## src/rtl/mix_columns_iter.sv

```systemverilog
// -----------------------------------------------------------------------------
// mix_columns_iter
//
// Sequential AES MixColumns / InvMixColumns for the vector AES path. One
// 128-bit state is accepted per transaction. COLS_PER_CYCLE columns are
// transformed per clock into an output register. The result is held there
// until the downstream stage takes it.
//
// Column c of a state is bits [127-32c -: 32]. The top byte of a column is
// row 0.
//
// Handshake: a transfer happens on a rising edge where valid && ready are
// both high. The source holds its payload stable while valid is high and not
// yet accepted. The sink may change ready at any time.
//
// Parameters
//   COLS_PER_CYCLE  columns transformed per clock (1, 2 or 4)
//   INV_EN          1: inverse_sel honoured; 0: forward transform only
//
// Ports
//   clk          system clock, rising edge
//   rst_n        asynchronous active-low reset
//   in_valid     state_in / inverse_sel valid
//   in_ready     block can accept a new state (IDLE)
//   state_in     input state matrix
//   inverse_sel  0 = MixColumns, 1 = InvMixColumns, sampled on accept
//   out_valid    state_out holds a completed result (DONE)
//   out_ready    downstream accepts the result
//   state_out    transformed state, same layout as state_in
//   busy         high in BUSY or DONE
// -----------------------------------------------------------------------------
module mix_columns_iter #(
  parameter int COLS_PER_CYCLE = 1,
  parameter bit INV_EN         = 1'b1
) (
  input  logic         clk,
  input  logic         rst_n,
  input  logic         in_valid,
  output logic         in_ready,
  input  logic [127:0] state_in,
  input  logic         inverse_sel,
  output logic         out_valid,
  input  logic         out_ready,
  output logic [127:0] state_out,
  output logic         busy
);

  if (!(COLS_PER_CYCLE == 1 || COLS_PER_CYCLE == 2 || COLS_PER_CYCLE == 4)) begin : g_bad_cpc
    $error("mix_columns_iter: COLS_PER_CYCLE must be 1, 2 or 4");
  end

  localparam int         GROUPS   = 4 / COLS_PER_CYCLE;
  localparam logic [1:0] LAST_GRP = 2'(GROUPS - 1);

  typedef enum logic [1:0] {
    IDLE = 2'd0,
    BUSY = 2'd1,
    DONE = 2'd2
  } state_t;

  state_t       state;
  state_t       state_next;
  logic [1:0]   col_cnt;
  logic [127:0] work_q;
  logic [127:0] out_q;
  logic [127:0] out_next;
  logic         inv_q;
  logic         rdy_q;
  logic         vld_q;
  logic         accept;
  logic         release_out;

  // ---------------------------------------------------------------------------
  // GF(2^8) helpers, polynomial 0x11B. Only xtime chains are used.
  // ---------------------------------------------------------------------------
  function automatic logic [7:0] xtime(input logic [7:0] b);
    return {b[6:0], 1'b0} ^ (b[7] ? 8'h1b : 8'h00);
  endfunction

  // Transform one 32-bit column. The inverse branch is guarded by the INV_EN
  // constant, so it disappears entirely when INV_EN = 0.
  function automatic logic [31:0] mix_col(input logic [31:0] c, input logic inv);
    logic [7:0] s  [4];
    logic [7:0] x2 [4];
    logic [7:0] x4 [4];
    logic [7:0] x8 [4];
    logic [7:0] r  [4];
    for (int k = 0; k < 4; k++) begin
      s[k]  = c[31-8*k -: 8];
      x2[k] = xtime(s[k]);
      x4[k] = xtime(x2[k]);
      x8[k] = xtime(x4[k]);
    end
    for (int i = 0; i < 4; i++) begin
      if (INV_EN && inv) begin
        // 0E*s_i ^ 0B*s_i+1 ^ 0D*s_i+2 ^ 09*s_i+3
        r[i] = (x8[i] ^ x4[i] ^ x2[i])
             ^ (x8[(i+1)%4] ^ x2[(i+1)%4] ^ s[(i+1)%4])
             ^ (x8[(i+2)%4] ^ x4[(i+2)%4] ^ s[(i+2)%4])
             ^ (x8[(i+3)%4] ^ s[(i+3)%4]);
      end else begin
        // 02*s_i ^ 03*s_i+1 ^ s_i+2 ^ s_i+3
        r[i] = x2[i] ^ x2[(i+1)%4] ^ s[(i+1)%4] ^ s[(i+2)%4] ^ s[(i+3)%4];
      end
    end
    return {r[0], r[1], r[2], r[3]};
  endfunction

  // ---------------------------------------------------------------------------
  // Handshake qualifiers
  // ---------------------------------------------------------------------------
  assign accept      = in_valid && rdy_q;
  assign release_out = vld_q && out_ready;

  // ---------------------------------------------------------------------------
  // FSM next state
  // ---------------------------------------------------------------------------
  always_comb begin
    state_next = state;
    unique case (state)
      IDLE: if (accept)             state_next = BUSY;
      BUSY: if (col_cnt == LAST_GRP) state_next = DONE;
      DONE: if (release_out)        state_next = IDLE;
      default:                      state_next = IDLE;
    endcase
  end

  // ---------------------------------------------------------------------------
  // Column datapath: the current group of columns is written into the output
  // register; other columns keep their previous (possibly stale) contents.
  // ---------------------------------------------------------------------------
  always_comb begin
    out_next = out_q;
    if (state == BUSY) begin
      for (int g = 0; g < COLS_PER_CYCLE; g++) begin
        out_next[127 - 32*(int'(col_cnt)*COLS_PER_CYCLE + g) -: 32] =
          mix_col(work_q[127 - 32*(int'(col_cnt)*COLS_PER_CYCLE + g) -: 32], inv_q);
      end
    end
  end

  // ---------------------------------------------------------------------------
  // State and data registers. in_ready / out_valid are registered copies of
  // "next state is IDLE / DONE". This holds in_ready low during reset and
  // raises it on the first edge after release.
  // ---------------------------------------------------------------------------
  always_ff @(posedge clk or negedge rst_n) begin
    if (!rst_n) begin
      state   <= IDLE;
      col_cnt <= 2'd0;
      work_q  <= '0;
      out_q   <= '0;
      inv_q   <= 1'b0;
      rdy_q   <= 1'b0;
      vld_q   <= 1'b0;
    end else begin
      state <= state_next;
      rdy_q <= (state_next == IDLE);
      vld_q <= (state_next == DONE);
      if (accept) begin
        work_q  <= state_in;
        inv_q   <= inverse_sel & INV_EN;
        col_cnt <= 2'd0;
      end else if (state == BUSY) begin
        out_q   <= out_next;
        col_cnt <= (col_cnt == LAST_GRP) ? 2'd0 : col_cnt + 2'd1;
      end
    end
  end

  assign in_ready  = rdy_q;
  assign out_valid = vld_q;
  assign state_out = out_q;
  assign busy      = (state != IDLE);

endmodule

```

## config.mk

```make
export PLATFORM = asap7
export DESIGN_NAME = mix_columns_iter
export DESIGN_NICKNAME = d
export VERILOG_FILES = /design/src/rtl/mix_columns_iter.sv
export SDC_FILE = /design/constraint.sdc
export NUM_CORES = 1
export LEC_CHECK = 0
export ABC_AREA = 1
export BUFFER_PORTS_ARGS = -buffer_cell BUFx4_ASAP7_75t_R
export CORE_MARGIN = 1.2
export CORE_UTILIZATION = 60
export CORNER = BC
export CTS_BUF_LIST = BUFx16f_ASAP7_75t_R
export DETAILED_ROUTE_END_ITERATION = 8
export PLACE_DENSITY = 0.84
export SETUP_SLACK_MARGIN = 10.0
export SYNTH_ARGS = -nofsm -noshare
export SYNTH_HDL_FRONTEND = slang
export SYNTH_SLANG_ARGS = --single-unit
```

## constraint.sdc

```tcl
# times in ps, capacitances in fF
create_clock -name clk -period 760 [get_ports clk]
set_input_delay 114 -clock clk [delete_from_list [all_inputs] [get_ports clk]]
set_output_delay 114 -clock clk [all_outputs]
set_load 0.5 [all_outputs]
```

==> summary.txt <==
Synthesis
  • Sequential area share after synthesis: 37.60%
  • Syn_area_per_cell: 0.1374 µm²
  • Netlist cell types: 42
  • Synthesized netlist cell count: 1922
  • Count leader, synth: INVx1
  • Cell taking the most area after synthesis: DFFASRHQNx1
  • Commonest cells in the netlist: INVx1 (302), DFFASRHQNx1 (262), XOR2x2 (236)
  • Seq cells post-synth: 262
  • Synth area leaders: DFFASRHQNx1 (38%), XOR2x2 (14%), AOI21x1 (6.3%), NAND2x1 (6.1%), INVx1 (5.0%)
  • Top-area cell type share of the netlist area: 37.60%
  • Synth Warn #: 1
  • Synth Cell Area: 264.2 µm²
  • Primary FF master, synth: DFFASRHQNx1
  • FFs w/ async S/R, synth: 100.0%

Worst setup path
  • Crit. Startpoint: col_cnt[1]$_DFFE_PN0P_
  • Setup slack, reg-to-reg: 235 ps
  • CP required: 800 ps
  • Worst path most repeated cell: NAND2x1
  • CP max-delay cell: DFFASRHQNx1
  • Reg2reg end: state_out[17]$_DFFE_PN0P_
  • CP Max Fanout: 21
  • Worst Path Arrival: 566 ps
  • Startpoint Class: flop
  • Reg-to-reg critical path startpoint: col_cnt[1]$_DFFE_PN0P_
  • Critical path, cell by cell: INVx2, NOR2x2, AOI22x1, NAND2x2, INVx1, NAND2x1, NAND2x1, XOR2x2, XOR2x2, XOR2x1, AOI21x1, NAND2x1, OA21x2
  • Buf+Inv Stages, Crit Path: 2
  • FF-to-FF path depth: 13
  • Crit-path leading delay family: simple AND/OR/NAND/NOR gates
  • Worst stage delay on the critical path: 101 ps
  • Crit path kind: flop to flop
  • CP endpoint kind: flop

Route
  • Total routed wirelength: 5780 µm
  • DR iter-0 viols: 424
  • Vias post-DR: 18020
  • Vias per cell: 7.107
  • Residual DRC: 0
  • WL per Instance: 2.280 µm
  • DRT antenna net count: 0
  • Drt first pass iters: 4

Global routing
  • Total grt overflow: 0
  • Gr usage total: 12.55%
  • Pin count of the biggest net entering global routing: 126
  • Global-route wire length before repair: 8989 µm
  • Number of global-route vias before repair: 16660

Cells and area
  • Area occupied by multi-input gates: 142.1 µm²
  • Proportion of layout cells with a drive suffix above 1: 29.48%
  • N_diodes: 0
  • Post-layout nets: 2506
  • Layout area overhead: 15.33%
  • Layout Utilization: 70.13%
  • Fill cell count: 2226
  • Layout Cells excl Fill: 2535
  • Seq. cell area: 99.32 µm²

Clocking
  • H-tree depth: 1
  • Post-CTS Resized: 0
  • CTS buffer count: 14
  • Hold-fix buffers, CTS: 0
  • Clock Path Buffers: 3
  • CTS clk-pin slew, worst paths: 19 ps
  • CTS tree: done
  • Root Driver: BUFx16f
  • Post-CTS Setup Inserts: 0
  • Clock Latency Late Sink: 58 ps
  • Clock Sinks: 262

Timing
  • Slew @ Worst Pin: 275.6 ps
  • Period minus WS final: 525.4 ps
  • Clk_skew: 7.855 ps
  • Final setup viols: 0
  • Max transition margin: 13.88%
  • Final TNS setup: 0 ps
  • Final Hold Viols: 0
  • Final count of pins violating max slew: 0
  • RSZ-0062 raised after global routing: no
  • Maximum clock rate: 1903 MHz
  • Fin worst setup slack: 234.6 ps
  • Tcrit/Tclk final: 69.14%

Placed design
  • Final GP Congestion: 0.5978
  • IO buf count: 263
  • Dpl hpwl: 4569 µm
  • Pre-CTS setup slack: 247.7 ps
  • Inst Count DP: 2511

Run
  • Max Cap Viol: 0

Floorplanning
  • Initial core utilization: 60.80%
  • Row Count: 77
  • Die height: 23.38 µm
  • Core Area: 434.5 µm²
  • Die width: 23.38 µm
  • Die area: 546.8 µm²
  • Io pins: 264

Worst hold path
  • Hold path start: state_out[100]$_DFFE_PN0P_
  • Hold Path End: state_out[100]$_DFFE_PN0P_
  • Hold Crit Depth: 3
  • Hold Crit Class: flop to flop

Status
  • Status: finished, final reports clean
-- cell usage in the layout (no fill, tap or decap), types with 6 or more instances in the layout --
cell type / synthesis / layout
NOR2x2: 6 / 6
AO21x1: 149 / 149
AND3x2: 2 / 6
AND2x2: 9 / 9
INVx1: 302 / 300
XOR2x1: 19 / 19
OA21x2: 77 / 77
BUFx16f: 0 / 15
INVx2: 8 / 17
DFFASRHQNx1: 262 / 262
TIEHIx1: 1 / 262
OAI21x1: 45 / 45
NAND3x1: 6 / 6
BUFx3: 6 / 9
AND3x1: 132 / 128
NAND2x2: 16 / 16
BUFx4: 3 / 262
XOR2x2: 236 / 236
NOR2x1: 135 / 135
AOI22x1: 35 / 35
XNOR2x2: 30 / 30
NAND2x1: 184 / 184
AOI21x1: 143 / 143
-- state kept, by name, summed over array words and instances (netlist names) --
name	cells
inv_q	1
work_q	128
state	2
state_out	128
in_ready	1
col_cnt	2
-- cell families (layout without fill, tap and decap cells) --
kind of cell / after synthesis / after routing / synth area share [%]
simple gates: 499 / 499 / 17.50
compound gates: 460 / 460 / 18.71
buf+inv: 413 / 611 / 8.637
xor+xnor: 287 / 287 / 17.54
flops: 262 / 262 / 37.60
other cells: 1 / 262 / 0.01656
-- through the flow --
step	area [µm²]	hold slack (ps)
floorplan	275.6	46.51
global placement	299.3	47.38
CTS	304.7	48.07
global route	304.7	48.72
finish	304.7	47.90
detailed placement	299.3	47.46
-- final cells by class --
type	instances	area share [%]
clock buffers	15	1.579
clock inverters	9	0.1818
inverters	312	4.565
multi-input cells	1246	46.62
flip-flops and latches	262	32.60
well taps	154	1.474
tie cells	262	3.761
repair buffers	275	9.217
-- how the worst max path moves through the flow --
stage,endpoint,depth (start not counted)
6_report,state_out[17]$_DFFE_PN0P_,13
5_1_grt,state_out[17]$_DFFE_PN0P_,13
4_1_cts,state_out[17]$_DFFE_PN0P_,13
3_5_place_dp,state_out[17]$_DFFE_PN0P_,13
3_3_place_gp,state_out[17]$_DFFE_PN0P_,13
2_1_floorplan,state_out[37]$_DFFE_PN0P_,13
-- routing by layer --
layer | up-vias | global-route usage (%) | routed length [µm]
M7 | - | 0.09146 | 4
M6 | 4 | 0.1448 | 6
M5 | 6 | 2.937 | 204
M4 | 184 | 2.942 | 674
M3 | 1326 | 26.12 | 2911
M2 | 9879 | 29.15 | 1979
M1 | 6617 | - | -
-- worst register-to-register path, stage by stage (launching register included) --
cell and delay [ps]:
DFFASRHQNx1 101, INVx2 67, NOR2x2 69, AOI22x1 27, NAND2x2 33, INVx1 34
NAND2x1 28, NAND2x1 20, XOR2x2 30, XOR2x2 25, XOR2x1 17, AOI21x1 21
NAND2x1 17, OA21x2 19
Power is left out: the tool's default activity adds up to more than one toggle a clock period on the data nets, which glitch-free logic cannot reach.
